==> src/rtl/digit_frame_renderer_if.sv <==
// Request/ROM/response bundle between the LCD scan controller, the digit frame
// renderer and the glyph ROM.
interface digit_frame_renderer_if #(
    parameter int N_DIGITS = 4,
    parameter int ROM_AW   = 16
);
    logic                    req_valid;
    logic [7:0]              req_x;
    logic [7:0]              req_y;
    logic [5*N_DIGITS-1:0]   digits;
    logic [4:0]              select;
    logic [ROM_AW-1:0]       rom_addr;
    logic [15:0]             rom_data;
    logic                    rsp_valid;
    logic [15:0]             rsp_data;

    modport slave (
        input  req_valid, req_x, req_y, digits, select, rom_data,
        output rom_addr, rsp_valid, rsp_data
    );

    modport master (
        output req_valid, req_x, req_y, digits, select, rom_data,
        input  rom_addr, rsp_valid, rsp_data
    );
endinterface

==> src/rtl/digit_frame_renderer.sv <==
// Pixel source for the timer digit panel: bordered frame of stacked glyph bands
// plus a separator band, glyphs fetched from an external ROM. Optional blinking
// highlight is enabled by defining DFR_BLINK_EN.
module digit_frame_renderer #(
    parameter int          BORDER       = 12,
    parameter int          GLYPH_W      = 55,
    parameter int          GLYPH_H      = 16,
    parameter int          SCALE        = 2,
    parameter int          N_DIGITS     = 4,
    parameter int          SEP_AFTER    = 2,
    parameter int          SEP_H        = 12,
    parameter int          ROM_LAT      = 1,
    parameter int          ROM_AW       = 16,
    parameter logic [15:0] HL_THRESH    = 16'h0800,
    parameter int          BLINK_CYCLES = 25000000
) (
    input logic                    clk,
    input logic                    rst,
    digit_frame_renderer_if.slave  bus
);

    localparam int BAND_H  = GLYPH_H * SCALE;
    localparam int FRAME_W = 2 * BORDER + GLYPH_W * SCALE;
    localparam int FRAME_H = 2 * BORDER + N_DIGITS * BAND_H + SEP_H;
    localparam int SEP_TOP = BORDER + SEP_AFTER * BAND_H;

    localparam logic [15:0] X_LO  = 16'(BORDER);
    localparam logic [15:0] X_HI  = 16'(FRAME_W - BORDER);
    localparam logic [15:0] Y_LO  = 16'(BORDER);
    localparam logic [15:0] Y_HI  = 16'(FRAME_H - BORDER);
    localparam logic [15:0] SEP_0 = 16'(SEP_TOP);
    localparam logic [15:0] SEP_1 = 16'(SEP_TOP + SEP_H);
    localparam logic [15:0] BH    = 16'(BAND_H);
    localparam logic [15:0] SC    = 16'(SCALE);

    localparam logic [ROM_AW-1:0] ROW_STRIDE   = ROM_AW'(GLYPH_W);
    localparam logic [ROM_AW-1:0] GLYPH_STRIDE = ROM_AW'(GLYPH_W * GLYPH_H);

    if (ROM_LAT < 1 || BLINK_CYCLES < 1) begin : g_bad_param
        $error("digit_frame_renderer: ROM_LAT and BLINK_CYCLES must be >= 1");
    end

    // Border, out-of-range and blank digits all render black, so they share a class.
    typedef enum logic [1:0] {
        CLS_BLANK = 2'd0,
        CLS_DIGIT = 2'd1,
        CLS_SEP   = 2'd2
    } cls_e;

    typedef struct packed {
        logic valid;
        cls_e cls;
        logic hl;
    } tag_t;

    function automatic logic [15:0] band_top(input int k);
        return 16'(BORDER + k * BAND_H + ((k >= SEP_AFTER) ? SEP_H : 0));
    endfunction

    logic              blink_phase;
    tag_t              s0_d, s0_q;
    tag_t              dl_q [ROM_LAT];
    logic [ROM_AW-1:0] rom_addr_d, rom_addr_q;
    logic              rsp_valid_q;
    logic [15:0]       rsp_data_d, rsp_data_q;

    logic [15:0] x16, y16, rel_y, col, row;
    logic [4:0]  digit_v;
    logic        in_frame, addr_upd;
    logic [15:0] pix;

    // Stage 0: classify the pixel and form the glyph address.
    always_comb begin
        // NOTE: every combinational output gets a default first so no path infers a latch.
        s0_d       = '0;
        addr_upd   = 1'b0;
        digit_v    = '0;
        rel_y      = '0;
        x16        = {8'd0, bus.req_x};
        y16        = {8'd0, bus.req_y};
        in_frame   = (x16 >= X_LO) && (x16 < X_HI) && (y16 >= Y_LO) && (y16 < Y_HI);
        s0_d.valid = bus.req_valid;
        s0_d.cls   = CLS_BLANK;

        if (in_frame) begin
            if (y16 >= SEP_0 && y16 < SEP_1) begin
                s0_d.cls = CLS_SEP;
                s0_d.hl  = (bus.select == 5'(N_DIGITS));
            end
            for (int k = 0; k < N_DIGITS; k++) begin
                if (y16 >= band_top(k) && y16 < band_top(k) + BH) begin
                    digit_v = bus.digits[5*k +: 5];
                    rel_y   = y16 - band_top(k);
                    s0_d.hl = (bus.select == 5'(k));
                    if (digit_v <= 5'd9) begin
                        s0_d.cls = CLS_DIGIT;
                        addr_upd = bus.req_valid;
                    end
                end
            end
        end

`ifdef DFR_BLINK_EN
        if (blink_phase && s0_d.hl) begin
            s0_d.cls = CLS_BLANK;
        end
`endif

        col        = (x16 - X_LO) / SC;
        row        = rel_y / SC;
        rom_addr_d = addr_upd ? ROM_AW'(col) + ROM_AW'(row) * ROW_STRIDE
                                + ROM_AW'(digit_v) * GLYPH_STRIDE
                              : rom_addr_q;
    end

    // Output stage: rom_data lines up with the last entry of the tag delay line.
    always_comb begin
        pix = 16'h0000;
        case (dl_q[ROM_LAT-1].cls)
            CLS_DIGIT: pix = (dl_q[ROM_LAT-1].hl && bus.rom_data >= HL_THRESH)
                             ? 16'hFFFF : bus.rom_data;
            CLS_SEP:   pix = dl_q[ROM_LAT-1].hl ? 16'hFFFF : 16'h0000;
            default:   pix = 16'h0000;
        endcase
        rsp_data_d = dl_q[ROM_LAT-1].valid ? pix : rsp_data_q;
    end

    always_ff @(posedge clk or posedge rst) begin
        if (rst) begin
            // NOTE: the tag delay line is a handful of flops, not a RAM, so it is
            // reset to guarantee no response escapes for requests dropped by reset.
            s0_q        <= '0;
            rom_addr_q  <= '0;
            rsp_valid_q <= 1'b0;
            rsp_data_q  <= '0;
            for (int i = 0; i < ROM_LAT; i++) begin
                dl_q[i] <= '0;
            end
        end else begin
            // NOTE: non-blocking assignments so every stage samples its predecessor's old value.
            s0_q        <= s0_d;
            rom_addr_q  <= rom_addr_d;
            dl_q[0]     <= s0_q;
            for (int i = 1; i < ROM_LAT; i++) begin
                dl_q[i] <= dl_q[i-1];
            end
            rsp_valid_q <= dl_q[ROM_LAT-1].valid;
            rsp_data_q  <= rsp_data_d;
        end
    end

`ifdef DFR_BLINK_EN
    localparam int BW = $clog2(BLINK_CYCLES + 1);

    logic [BW-1:0] blink_cnt_d, blink_cnt_q;
    logic          blink_phase_d, blink_phase_q;

    always_comb begin
        blink_cnt_d   = blink_cnt_q + BW'(1);
        blink_phase_d = blink_phase_q;
        if (blink_cnt_q == BW'(BLINK_CYCLES - 1)) begin
            blink_cnt_d   = '0;
            blink_phase_d = ~blink_phase_q;
        end
    end

    always_ff @(posedge clk or posedge rst) begin
        if (rst) begin
            blink_cnt_q   <= '0;
            blink_phase_q <= 1'b0;
        end else begin
            blink_cnt_q   <= blink_cnt_d;
            blink_phase_q <= blink_phase_d;
        end
    end

    assign blink_phase = blink_phase_q;
`else
    assign blink_phase = 1'b0;
`endif

    assign bus.rom_addr  = rom_addr_q;
    assign bus.rsp_valid = rsp_valid_q;
    assign bus.rsp_data  = rsp_data_q;

endmodule

==> src/flat_wrapper.sv <==
// flat-port wrapper written by rule: the top's interface ports become plain ports
module digit_frame_renderer_flat 
#(
    parameter int          BORDER       = 12,
    parameter int          GLYPH_W      = 55,
    parameter int          GLYPH_H      = 16,
    parameter int          SCALE        = 2,
    parameter int          N_DIGITS     = 4,
    parameter int          SEP_AFTER    = 2,
    parameter int          SEP_H        = 12,
    parameter int          ROM_LAT      = 1,
    parameter int          ROM_AW       = 16,
    parameter logic [15:0] HL_THRESH    = 16'h0800,
    parameter int          BLINK_CYCLES = 25000000
)
  (clk, rst, bus_req_valid, bus_req_x, bus_req_y, bus_digits, bus_select, bus_rom_data, bus_rom_addr, bus_rsp_valid, bus_rsp_data);
  digit_frame_renderer_if #(.N_DIGITS(N_DIGITS), .ROM_AW(ROM_AW)) bus_i ();
  input logic clk;
  input logic rst;
  input wire logic [$bits(bus_i.req_valid)-1:0] bus_req_valid;
  input wire logic [$bits(bus_i.req_x)-1:0] bus_req_x;
  input wire logic [$bits(bus_i.req_y)-1:0] bus_req_y;
  input wire logic [$bits(bus_i.digits)-1:0] bus_digits;
  input wire logic [$bits(bus_i.select)-1:0] bus_select;
  input wire logic [$bits(bus_i.rom_data)-1:0] bus_rom_data;
  output wire logic [$bits(bus_i.rom_addr)-1:0] bus_rom_addr;
  output wire logic [$bits(bus_i.rsp_valid)-1:0] bus_rsp_valid;
  output wire logic [$bits(bus_i.rsp_data)-1:0] bus_rsp_data;
  assign bus_i.req_valid = bus_req_valid;
  assign bus_i.req_x = bus_req_x;
  assign bus_i.req_y = bus_req_y;
  assign bus_i.digits = bus_digits;
  assign bus_i.select = bus_select;
  assign bus_i.rom_data = bus_rom_data;
  assign bus_rom_addr = bus_i.rom_addr;
  assign bus_rsp_valid = bus_i.rsp_valid;
  assign bus_rsp_data = bus_i.rsp_data;
  digit_frame_renderer #(.BORDER(BORDER), .GLYPH_W(GLYPH_W), .GLYPH_H(GLYPH_H), .SCALE(SCALE), .N_DIGITS(N_DIGITS), .SEP_AFTER(SEP_AFTER), .SEP_H(SEP_H), .ROM_LAT(ROM_LAT), .ROM_AW(ROM_AW), .HL_THRESH(HL_THRESH), .BLINK_CYCLES(BLINK_CYCLES)) u_core (.clk(clk), .rst(rst), .bus(bus_i));
endmodule
==> config.mk <==
export PLATFORM = asap7
export DESIGN_NAME = digit_frame_renderer_flat
export DESIGN_NICKNAME = d
export VERILOG_FILES = /design/src/rtl/digit_frame_renderer_if.sv /design/src/rtl/digit_frame_renderer.sv /design/src/flat_wrapper.sv
export SDC_FILE = /design/constraint.sdc
export NUM_CORES = 1
export LEC_CHECK = 0
export BUFFER_PORTS_ARGS = -buffer_cell BUFx2_ASAP7_75t_R
export CELL_PAD_IN_SITES_DETAIL_PLACEMENT = 1
export CELL_PAD_IN_SITES_GLOBAL_PLACEMENT = 1
export CORE_ASPECT_RATIO = 1.4
export CORE_MARGIN = 1.2
export CORE_UTILIZATION = 30
export CORNER = TC
export CTS_CLUSTER_SIZE = 10
export DETAILED_ROUTE_END_ITERATION = 10
export PLACE_DENSITY = 0.62
export REMOVE_ABC_BUFFERS = 1
export SYNTH_ARGS = -nofsm -noshare
export SYNTH_HDL_FRONTEND = slang
export SYNTH_SLANG_ARGS = --single-unit
==> constraint.sdc <==
# times in ps, capacitances in fF
create_clock -name clk -period 2470 [get_ports clk]
set_input_delay 370.5 -clock clk [delete_from_list [all_inputs] [get_ports clk]]
set_output_delay 370.5 -clock clk [all_outputs]
set_load 10 [all_outputs]
==> results of run 1 <==
## per-stage QoR
stage | utilization, % | hold WS (ps) | area [sq um]
after detailed placement | 35.1 | 47.3 | 76.0
after CTS | 35.5 | 44.8 | 76.9
after global routing | 35.5 | 44.9 | 76.9
after global placement | 35.1 | 47.1 | 76.0
final | 35.5 | 44.1 | 76.9
after floorplan | - | 46.6 | 65.7
## final cells by class
cell class	instances	share of cell area (%)
Clock buffer	6	0.929
Clock inverter	2	0.209
Inverter	91	5.22
Multi-Input combinational cell	380	58.2
Sequential cell	40	19.7
Tap cell	128	4.85
Tie cell	41	2.33
Timing Repair Buffer	90	8.55
## worst max-delay path, stage by stage
cell,delay [ps]
BUFx2,39
INVx1,68
AND3x1,47
NOR2x1,32
AND4x1,33
NOR2x1,53
XNOR2x2,49
NAND2x1,16
FAx1,65
INVx1,20
FAx1,33
INVx1,20
FAx1,79
AO21x1,31
OA21x2,22
NAND2x1,15
NAND2x1,26
NOR2x2,17
INVx2,13
AO33x2,38
OA211x2,41
INVx1,15
FAx1,20
XNOR2x2,31
XNOR2x2,28
OA21x2,20
## flip-flops by register name (all words and copies together) (netlist names)
signal	flops
u_core.bus.rsp_data	16
u_core.bus.rom_addr	15
u_core.dl_q	4
u_core.s0_q	4
u_core.bus.rsp_valid	1
## where the power goes
| group | internal [W] | total (W) | switching, W |
|---|---|---|---|
| registers | 0.0000204 | 0.0000224 | 0.00000198 |
| clock network | 0.00000571 | 0.0000121 | 0.00000643 |
| logic | 0.0000184 | 0.0000502 | 0.0000318 |
| total | 0.0000445 | 0.0000847 | 0.0000402 |
## cells in the mapped netlist, types with 2 or more instances
master | count | area, sq um
AO21x1 | 32 | 2.80
AO32x1 | 3 | 0.350
NAND2x1 | 30 | 2.62
INVx1 | 89 | 3.89
AO221x1 | 5 | 0.729
DFFASRHQNx1 | 40 | 15.2
OA21x2 | 24 | 2.45
NOR3x1 | 3 | 0.481
OR2x2 | 10 | 0.875
OR2x4 | 3 | 0.350
XNOR2x2 | 26 | 4.17
AND2x2 | 37 | 3.24
BUFx2 | 19 | 1.39
NOR2x1 | 17 | 1.49
OR4x1 | 4 | 0.408
OA211x2 | 8 | 0.933
INVx2 | 2 | 0.117
BUFx6f | 6 | 0.875
AND3x1 | 27 | 2.36
AOI211x1 | 4 | 0.700
FAx1 | 19 | 3.88
AOI21x1 | 16 | 1.87
AO31x2 | 2 | 0.467
OR4x2 | 2 | 0.233
NAND3x1 | 3 | 0.481
MAJx2 | 6 | 0.787
OR5x1 | 8 | 0.933
AOI22x1 | 18 | 2.62
OA33x2 | 2 | 0.292
AO211x2 | 3 | 0.700
XOR2x2 | 10 | 1.60
OA31x2 | 2 | 0.437
OR3x1 | 11 | 0.962
AND4x1 | 10 | 1.02
AND5x1 | 6 | 0.700
OAI21x1 | 19 | 2.22
## worst min-delay path by stage
stage | end | startpoint | slack [ps] | depth (start not counted)
after CTS | u_core.dl_q[0]$_DFF_PP0_ | u_core.s0_q[0]$_DFF_PP0_ | 45 | 1
after floorplan | u_core.dl_q[0]$_DFF_PP0_ | u_core.s0_q[0]$_DFF_PP0_ | 47 | 1
after detailed placement | u_core.dl_q[2]$_DFF_PP0_ | u_core.s0_q[2]$_DFF_PP0_ | 47 | 1
after global placement | u_core.dl_q[1]$_DFF_PP0_ | u_core.s0_q[1]$_DFF_PP0_ | 47 | 1
final | u_core.dl_q[0]$_DFF_PP0_ | u_core.s0_q[0]$_DFF_PP0_ | 44 | 1
after global routing | u_core.dl_q[0]$_DFF_PP0_ | u_core.s0_q[0]$_DFF_PP0_ | 45 | 1
## layer usage
layer,vias up,global-route usage [%],routed length [um]
M7,-,0,0
M6,0,0,0
M5,0,1.42,41
M4,35,1.63,91
M3,170,14.3,835
M2,2814,11.9,537
M1,1976,-,-
## cells by family after synthesis
| family | count (synthesis) | synth area share [%] |
|---|---|---|
| simple gates | 173 | 24.8 |
| compound gates | 144 | 26.4 |
| other cells | 2 | 0.132 |
| xor+xnor | 37 | 8.96 |
| flops | 40 | 22.8 |
| fa+ha+maj | 26 | 7.25 |
| buf+inv | 117 | 9.62 |
==> results.sh, run 1 <==
export IMPL_async_flop_share_pct=100
export IMPL_clk_pin_slew_ps=25
export IMPL_ir_worst_vdd_v=0.000257
export IMPL_period_minus_slack_ps=1211
export IMPL_cts_buffers=5
export IMPL_finalHoldViolCount=0
export IMPL_worstMarginPinSlew_ps=195
export IMPL_power_density_nw_per_um2=1100
export IMPL_drtIter0Drc=144
export IMPL_cts_resized_gates=0
export IMPL_slew_violations=0
export IMPL_cts_root_buf="BUFx4"
export IMPL_dieArea_sq_um=299
export IMPL_timing_final_crit_share_pct=49.0
export IMPL_worstPathMaxFanout=20
export IMPL_dp_hpwl_mm=1.31
export IMPL_area_growth_pct=15.8
export IMPL_status="finished clean"
export IMPL_fillCellCount=1353
export IMPL_ctsHoldBuffers=0
export IMPL_drtPass1Iterations=3
export IMPL_layout_common_cells="INVx1, BUFx2, DFFASRHQNx1, TIEHIx1, AND2x2"
export IMPL_cts_sinks=40
export IMPL_placed_cells=770
export IMPL_critical_path_arrival_ps=1249
export IMPL_syn_area_sq_um=66.4
export IMPL_ys_seq_elements=40
export IMPL_viasPerCell=6.42
export IMPL_r2r_start="u_core.dl_q[3]$_DFF_PP0_"
export IMPL_die_x_um=15.0
export IMPL_clk_latency_ps=57
export IMPL_grt_use_total_pct=6.13
export IMPL_dp_worst_setup_slack_ps=1199
export IMPL_drive_above_1_share_pct=37.2
export IMPL_multi_input_comb_area_sq_um=44.7
export IMPL_ys_seq_area_share_pct=22.8
export IMPL_routed_wl_mm=1.51
export IMPL_ios=93
export IMPL_critical_path_endpoint="u_core.bus.rom_addr[11]$_DFFE_PP0P_"
export IMPL_io_buffers=89
export IMPL_setup_viol_count_final=0
export IMPL_num_vias=4995
export IMPL_finClkSkew_ps=3.31
export IMPL_endpoint_kind="flop"
export IMPL_worst_setup_path_type="in -> reg"
export IMPL_start_kind="input port"
export IMPL_synthFlopType="DFFASRHQNx1"
export IMPL_die_y_um=20.0
export IMPL_n_antenna_cell=0
export IMPL_clock_fmax_mhz=826
export IMPL_htree_levels=2
export IMPL_setup_slack_ps=1259
export IMPL_synthCells=539
export IMPL_r2r_end="u_core.bus.rsp_data[4]$_DFFE_PP0P_"
export IMPL_clockBufferDepth=2
export IMPL_yosys_warnings=1
export IMPL_ys_types=49
export IMPL_grt_ovfl_total=0
export IMPL_core_area_sq_um=216
export IMPL_avgRoutedWirePerCell_um=1.93
export IMPL_hp_class="reg -> reg"
export IMPL_rsz0062_at_grt="no"
export IMPL_total_leakage_power_nw=57.4
export IMPL_cts_tree="done"
export IMPL_crit_required_ps=2508
export IMPL_startpoint="bus_req_y[7]"
export IMPL_post_cts_setup_buffers=0
export IMPL_grt_max_degree=41
export IMPL_ff2ff_setup_slack_ps=2184
export IMPL_nNetsFinal=728
export IMPL_seqCellArea_sq_um=15.2
export IMPL_maxCapViolCount=0
export IMPL_drc_errors=0
export IMPL_r2r_cells=3
export IMPL_p_total_w=0.0000847
export IMPL_max_slew_margin_pct=39.2
export IMPL_avgSynthCellArea_sq_um=0.123
export IMPL_ant_nets=0
export IMPL_tns_ps=0
export IMPL_grt_pass1_wl_mm=2.47
export IMPL_start_util_pct=30.7
export IMPL_num_rows=64
export IMPL_grt_pass1_vias=5025
export IMPL_fin_cells=778
export IMPL_gp_congestion=0.553
No activity file was read; power rests on OpenSTA's default activity.
==> inputs of run 2 (changes only) <==
==> constraint.sdc (replaced) <==
# times in ps, capacitances in fF
create_clock -name clk -period 1250 [get_ports clk]
set_input_delay 187.5 -clock clk [delete_from_list [all_inputs] [get_ports clk]]
set_output_delay 187.5 -clock clk [all_outputs]
set_load 10 [all_outputs]
==> results.sh, run 2 (synthesis results as in run 1) <==
export IMPL_status="finished clean"
export IMPL_routed_wl_mm=1.53
export IMPL_grt_ovfl_total=0
export IMPL_crit_slowest_cell="FAx1"
export IMPL_core_area_sq_um=216
export IMPL_r2r_cells=3
export IMPL_gp_congestion=0.554
export IMPL_final_common_cell="BUFx2"
export IMPL_crit_required_ps=1288
export IMPL_worstMarginPinSlew_ps=199
export IMPL_gr_usage_m4_pct=1.33
export IMPL_r2r_end="u_core.bus.rsp_data[7]$_DFFE_PP0P_"
export IMPL_hp_class="reg -> reg"
export IMPL_clk_pin_slew_ps=24
export IMPL_die_y_um=20.0
export IMPL_worst_setup_path_type="in -> reg"
export IMPL_worstHoldPathCells=1
export IMPL_largest_reg_flops=16
export IMPL_layout_common_cells="BUFx2, INVx1, DFFASRHQNx1, TIEHIx1, AND2x2"
export IMPL_nNetsFinal=728
export IMPL_maxCapViolCount=0
export IMPL_n_antenna_cell=0
export IMPL_num_rows=64
export IMPL_m2_usage_pct=12.4
export IMPL_ff2ff_setup_slack_ps=963
export IMPL_die_x_um=15.0
export IMPL_busiest_layer="M3"
export IMPL_clk_latency_ps=56
export IMPL_hold_start="u_core.s0_q[1]$_DFF_PP0_"
export IMPL_tns_ps=0
export IMPL_critical_path_arrival_ps=1062
export IMPL_slew_violations=0
export IMPL_timing_final_crit_share_pct=82.0
export IMPL_grtUsagem3_pct=14.3
export IMPL_grt_pass1_vias=5080
export IMPL_avgRoutedWirePerCell_um=1.96
export IMPL_setup_viol_count_final=0
export IMPL_ctsHoldBuffers=0
export IMPL_power_density_nw_per_um2=2170
export IMPL_grt_pass1_wl_mm=2.50
export IMPL_fillCellCount=1325
export IMPL_cts_sinks=40
export IMPL_cts_tree="done"
export IMPL_start_kind="input port"
export IMPL_dieArea_sq_um=299
export IMPL_drc_errors=0
export IMPL_ios=93
export IMPL_drive_above_1_share_pct=37.2
export IMPL_htree_levels=2
export IMPL_post_cts_setup_buffers=0
export IMPL_hold_end="u_core.dl_q[1]$_DFF_PP0_"
export IMPL_viasPerCell=6.50
export IMPL_endpoint_kind="flop"
export IMPL_critPathMaxStageDelay_ps=76
export IMPL_start_util_pct=30.7
export IMPL_ant_nets=0
export IMPL_ir_worst_vdd_v=0.000503
export IMPL_period_minus_slack_ps=1025
export IMPL_rsz0062_at_grt="no"
export IMPL_total_leakage_power_nw=57.3
export IMPL_grt_max_degree=41
export IMPL_cts_buffers=5
export IMPL_clock_fmax_mhz=976
export IMPL_dp_hpwl_mm=1.31
export IMPL_drtIter0Drc=135
export IMPL_area_growth_pct=15.8
export IMPL_path_delay_family="simple AND/OR/NAND/NOR gates"
export IMPL_critPathBufInv=6
export IMPL_max_slew_margin_pct=37.9
export IMPL_finalHoldViolCount=0
export IMPL_cts_root_buf="BUFx4"
export IMPL_clockBufferDepth=2
export IMPL_io_buffers=89
export IMPL_p_total_w=0.000167
export IMPL_drtPass1Iterations=5
export IMPL_finClkSkew_ps=3.48
export IMPL_r2r_start="u_core.dl_q[3]$_DFF_PP0_"
export IMPL_num_vias=5055
export IMPL_grt_use_total_pct=6.16
export IMPL_cts_resized_gates=0
export IMPL_worstPathMaxFanout=20
[run 2: cell types whose count changed in the layout (fill, tap and decap cells not counted), sizes merged]
cell	delta
BUF	+1
INV	-1
[run 2: through the flow]
step	util, %	cell area (sq um)	setup WS [ps]	hold WS (ps)	instances
finish	35.5	76.9	225	43.6	778
global placement	35.1	76.0	176	47.1	770
global route	35.5	76.9	188	46.6	778
detailed placement	35.1	76.0	162	47.4	770
floorplan	-	65.7	283	46.6	552
CTS	35.5	76.9	223	44.5	778
[run 2: worst max-delay path by stage]
stage / start / endpoint / slack, ps / cells past startpoint
after floorplan: bus_req_x[2] / u_core.bus.rom_addr[11]$_DFFE_PP0P_ / 283 / 24
after global placement: bus_req_y[7] / u_core.bus.rom_addr[11]$_DFFE_PP0P_ / 176 / 26
after detailed placement: bus_req_y[7] / u_core.bus.rom_addr[11]$_DFFE_PP0P_ / 162 / 26
after CTS: bus_req_y[7] / u_core.bus.rom_addr[11]$_DFFE_PP0P_ / 223 / 26
after global routing: bus_req_y[7] / u_core.bus.rom_addr[11]$_DFFE_PP0P_ / 188 / 26
final: bus_req_y[7] / u_core.bus.rom_addr[11]$_DFFE_PP0P_ / 225 / 26
[run 2: report_power, final]
group / internal, W / switching (W) / leakage (nW)
Combinational: 0.0000363 / 0.0000628 / 49.5
Sequential: 0.0000403 / 0.00000393 / 6.77
Clock: 0.0000117 / 0.0000120 / 1.05
[run 2: metal layers]
metal	vias up	wire, um	share of wire [%]
M7	-	0	0
M6	0	0	0
M5	0	40	2.6
M4	34	89	5.8
M3	187	842	55
M2	2857	555	36
M1	1977	-	-
[run 2: final cells by class]
class	instances	area (sq um)	share of cell area, %
Sequential cell	40	15.2	19.7
Clock buffer	7	0.787	1.02
Tie cell	41	1.79	2.33
Clock inverter	1	0.0729	0.0948
Timing Repair Buffer	90	6.58	8.55
Tap cell	128	3.73	4.86
Multi-Input combinational cell	380	44.7	58.2
Inverter	91	4.01	5.22
==> inputs of run 3 (changes only) <==
--- a/config.mk
+++ b/config.mk
@@ -5,6 +5,7 @@
 export SDC_FILE = /design/constraint.sdc
 export NUM_CORES = 1
 export LEC_CHECK = 0
+export ABC_AREA = 1
 export BUFFER_PORTS_ARGS = -buffer_cell BUFx2_ASAP7_75t_R
 export CELL_PAD_IN_SITES_DETAIL_PLACEMENT = 1
 export CELL_PAD_IN_SITES_GLOBAL_PLACEMENT = 1
==> constraint.sdc (replaced) <==
# times in ps, capacitances in fF
create_clock -name clk -period 960 [get_ports clk]
set_input_delay 144 -clock clk [delete_from_list [all_inputs] [get_ports clk]]
set_output_delay 144 -clock clk [all_outputs]
set_load 10 [all_outputs]
==> results.sh, run 3 <==
export IMPL_comb_power_share_pct=63.4
export IMPL_drc_errors=0
export IMPL_async_flop_share_pct=100
export IMPL_routed_wl_mm=1.38
export IMPL_grtUsagem3_pct=13.5
export IMPL_io_buffers=89
export IMPL_cts_tree="done"
export IMPL_n_antenna_cell=0
export IMPL_placed_cell_area_sq_um=78.8
export IMPL_maxCapViolCount=0
export IMPL_status="finished clean"
export IMPL_ys_types=42
export IMPL_synthCells=572
export IMPL_area_growth_pct=17.6
export IMPL_cts_resized_gates=0
export IMPL_slew_violations=0
export IMPL_die_x_um=15.1
export IMPL_synth_compound_area_share_pct=23.9
export IMPL_critPathMaxStageDelay_ps=48
export IMPL_timing_final_crit_share_pct=92.0
export IMPL_viasPerCell=5.70
export IMPL_finClkSkew_ps=3.02
export IMPL_yosysTopAreaCellShare_pct=22.4
export IMPL_utilization_pct=35.9
export IMPL_ios=93
export IMPL_synth_common_cells="INVx1, NOR2x1, DFFASRHQNx1"
export IMPL_synth_simple_area_share_pct=27.4
export IMPL_worstPathMaxFanout=7
export IMPL_final_common_cell="INVx1"
export IMPL_num_vias=4724
export IMPL_busiest_layer="M3"
export IMPL_total_leakage_power_nw=55.3
export IMPL_period_minus_slack_ps=883
export IMPL_worstMarginPinSlew_ps=183
export IMPL_clockBufferDepth=2
export IMPL_setup_viol_count_final=0
export IMPL_drtPass1Iterations=4
export IMPL_syn_area_sq_um=67.7
export IMPL_power_switching_w=0.000119
export IMPL_synth_comb_area_leader="simple AND/OR/NAND/NOR gates"
export IMPL_grt_ovfl_total=0
export IMPL_switching_share_pct=49.8
export IMPL_power_density_nw_per_um2=3000
export IMPL_synth_top_area_cell="DFFASRHQNx1"
export IMPL_post_synth_top_count_cell="INVx1"
export IMPL_grt_use_total_pct=5.74
export IMPL_clk_pin_slew_ps=22
export IMPL_synth_xor_area_share_pct=9.09
export IMPL_avgRoutedWirePerCell_um=1.66
export IMPL_ys_seq_elements=40
export IMPL_post_cts_setup_buffers=0
export IMPL_max_slew_margin_pct=42.8
export IMPL_m2_length_um=489
export IMPL_tns_ps=0
export IMPL_power_frac_clock_pct=12.4
export IMPL_crit_required_ps=998
export IMPL_fin_area_sq_um=79.6
export IMPL_hp_class="reg -> reg"
export IMPL_m2_usage_pct=11.2
export IMPL_ys_seq_area_share_pct=22.4
export IMPL_gr_usage_m4_pct=1.55
export IMPL_start_kind="input port"
export IMPL_core_area_sq_um=222
export IMPL_gp_congestion=0.541
export IMPL_num_rows=65
export IMPL_synthFlopType="DFFASRHQNx1"
export IMPL_grt_max_degree=41
export IMPL_ant_nets=0
export IMPL_start_util_pct=30.5
export IMPL_crit_slowest_cell="FAx1"
export IMPL_p_int_w=0.000120
export IMPL_worst_setup_path_type="in -> reg"
export IMPL_grt_pass1_vias=5020
export IMPL_critical_path_arrival_ps=921
export IMPL_cp_common_cell="INVx1"
export IMPL_avgSynthCellArea_sq_um=0.118
export IMPL_dp_hpwl_mm=1.27
export IMPL_die_y_um=20.2
export IMPL_cts_root_buf="BUFx4"
export IMPL_p_total_w=0.000239
export IMPL_synth_area_leaders="DFFASRHQNx1, INVx1, NOR2x1, XOR2x2, AOI21x1"
export IMPL_dieArea_sq_um=305
export IMPL_whs_ps=44.1
export IMPL_htree_levels=2
export IMPL_finalHoldViolCount=0
export IMPL_grt_pass1_wl_mm=2.34
export IMPL_synth_fa_ha_area_share_pct=5.92
export IMPL_m4WireLength_um=86
export IMPL_ctsHoldBuffers=0
export IMPL_clk_latency_ps=55
export IMPL_cts_sinks=40
export IMPL_rsz0062_at_grt="no"
export IMPL_drtIter0Drc=50
export IMPL_m3_length_um=765
export IMPL_endpoint_kind="flop"
export IMPL_clock_fmax_mhz=1130
export IMPL_nNetsFinal=777
export IMPL_seq_power_share_pct=24.2
export IMPL_layout_common_cells="INVx1, BUFx2, NOR2x1"
export IMPL_drive_above_1_share_pct=29.8
export IMPL_largest_reg_flops=16
export IMPL_yosys_warnings=1
export IMPL_ir_worst_vdd_v=0.000773
export IMPL_cts_buffers=5
-- run 3: changes by cell type in the layout (fill, tap and decap cells not counted), moves of 9 or more --
cell,previous run,this run
NOR2x1,17,52
NAND2x2,0,9
AOI21x1,16,38
XOR2x2,10,28
INVx1,89,128
AND3x1,27,8
NOR2x2,1,12
AND4x1,10,0
OA21x2,24,14
NAND3x1,3,13
OAI21x1,19,31
XNOR2x2,26,6
AND2x2,37,16
-- run 3: final timing paths --
| check | startpoint | end | slack [ps] | cells past startpoint |
|---|---|---|---|---|
| worst max-delay path | bus_req_y[3] | u_core.bus.rom_addr[10]$_DFFE_PP0P_ | 77 | 30 |
| worst min register to register | u_core.s0_q[1]$_DFF_PP0_ | u_core.dl_q[1]$_DFF_PP0_ | 44 | 1 |
| max in group asynchronous | rst | u_core.s0_q[2]$_DFF_PP0_ | 798 | 3 |
| worst max register to register | u_core.dl_q[3]$_DFF_PP0_ | u_core.bus.rsp_data[5]$_DFFE_PP0P_ | 674 | 3 |
| worst min-delay path | u_core.s0_q[1]$_DFF_PP0_ | u_core.dl_q[1]$_DFF_PP0_ | 44 | 1 |
| min in group asynchronous | rst | u_core.bus.rsp_data[3]$_DFFE_PP0P_ | 119 | 3 |
-- run 3: critical path: cells and delay by family --
family,cells,cell delay (ps)
fa+ha+maj,6,186
xor+xnor,2,74
compound gates,6,131
buf+inv,8,148
simple gates,8,231
-- run 3: cell type report --
type | instances | area, sq um
fill | 1400 | 142
sequential | 40 | 15.2
tap | 130 | 3.79
timing repair buffer | 93 | 6.84
inverter | 139 | 6.28
tie | 41 | 1.79
multi-input combinational | 378 | 44.9
clock buffer | 8 | 0.831
-- run 3: power groups by stage --
| stage | Combinational [W] | Sequential [W] | Clock, W |
|---|---|---|---|
| after floorplan | 0.000127 | 0.0000584 | 0 |
| after global placement | 0.000152 | 0.0000591 | 0 |
| after detailed placement | 0.000153 | 0.0000592 | 0 |
| after CTS | 0.000153 | 0.0000581 | 0.0000305 |
| after global routing | 0.000159 | 0.0000586 | 0.0000321 |
| final | 0.000151 | 0.0000579 | 0.0000296 |
-- run 3: kinds of logic (layout without fill, tap and decap cells) --
kind of cell	count (synthesis)	in the layout
fa+ha+maj	20	20
simple gates	176	176
xor+xnor	38	38
buf+inv	152	240
other cells	2	41
compound gates	144	144
flops	40	40
-- run 3: metrics by stage --
| stage | std cells | setup slack, ps |
|---|---|---|
| final | 829 | 76.6 |
| after global routing | 829 | 41.5 |
| after CTS | 829 | 71.7 |
| after detailed placement | 821 | 11.5 |
| after global placement | 821 | 16.2 |
| after floorplan | 598 | 72.3 |
-- run 3: routing by layer --
metal	share of wire (%)	up-vias
M2	36	2587
M3	56	164
M7	0	-
M6	0	0
M4	6.3	23
M1	-	1950
M5	2.4	0
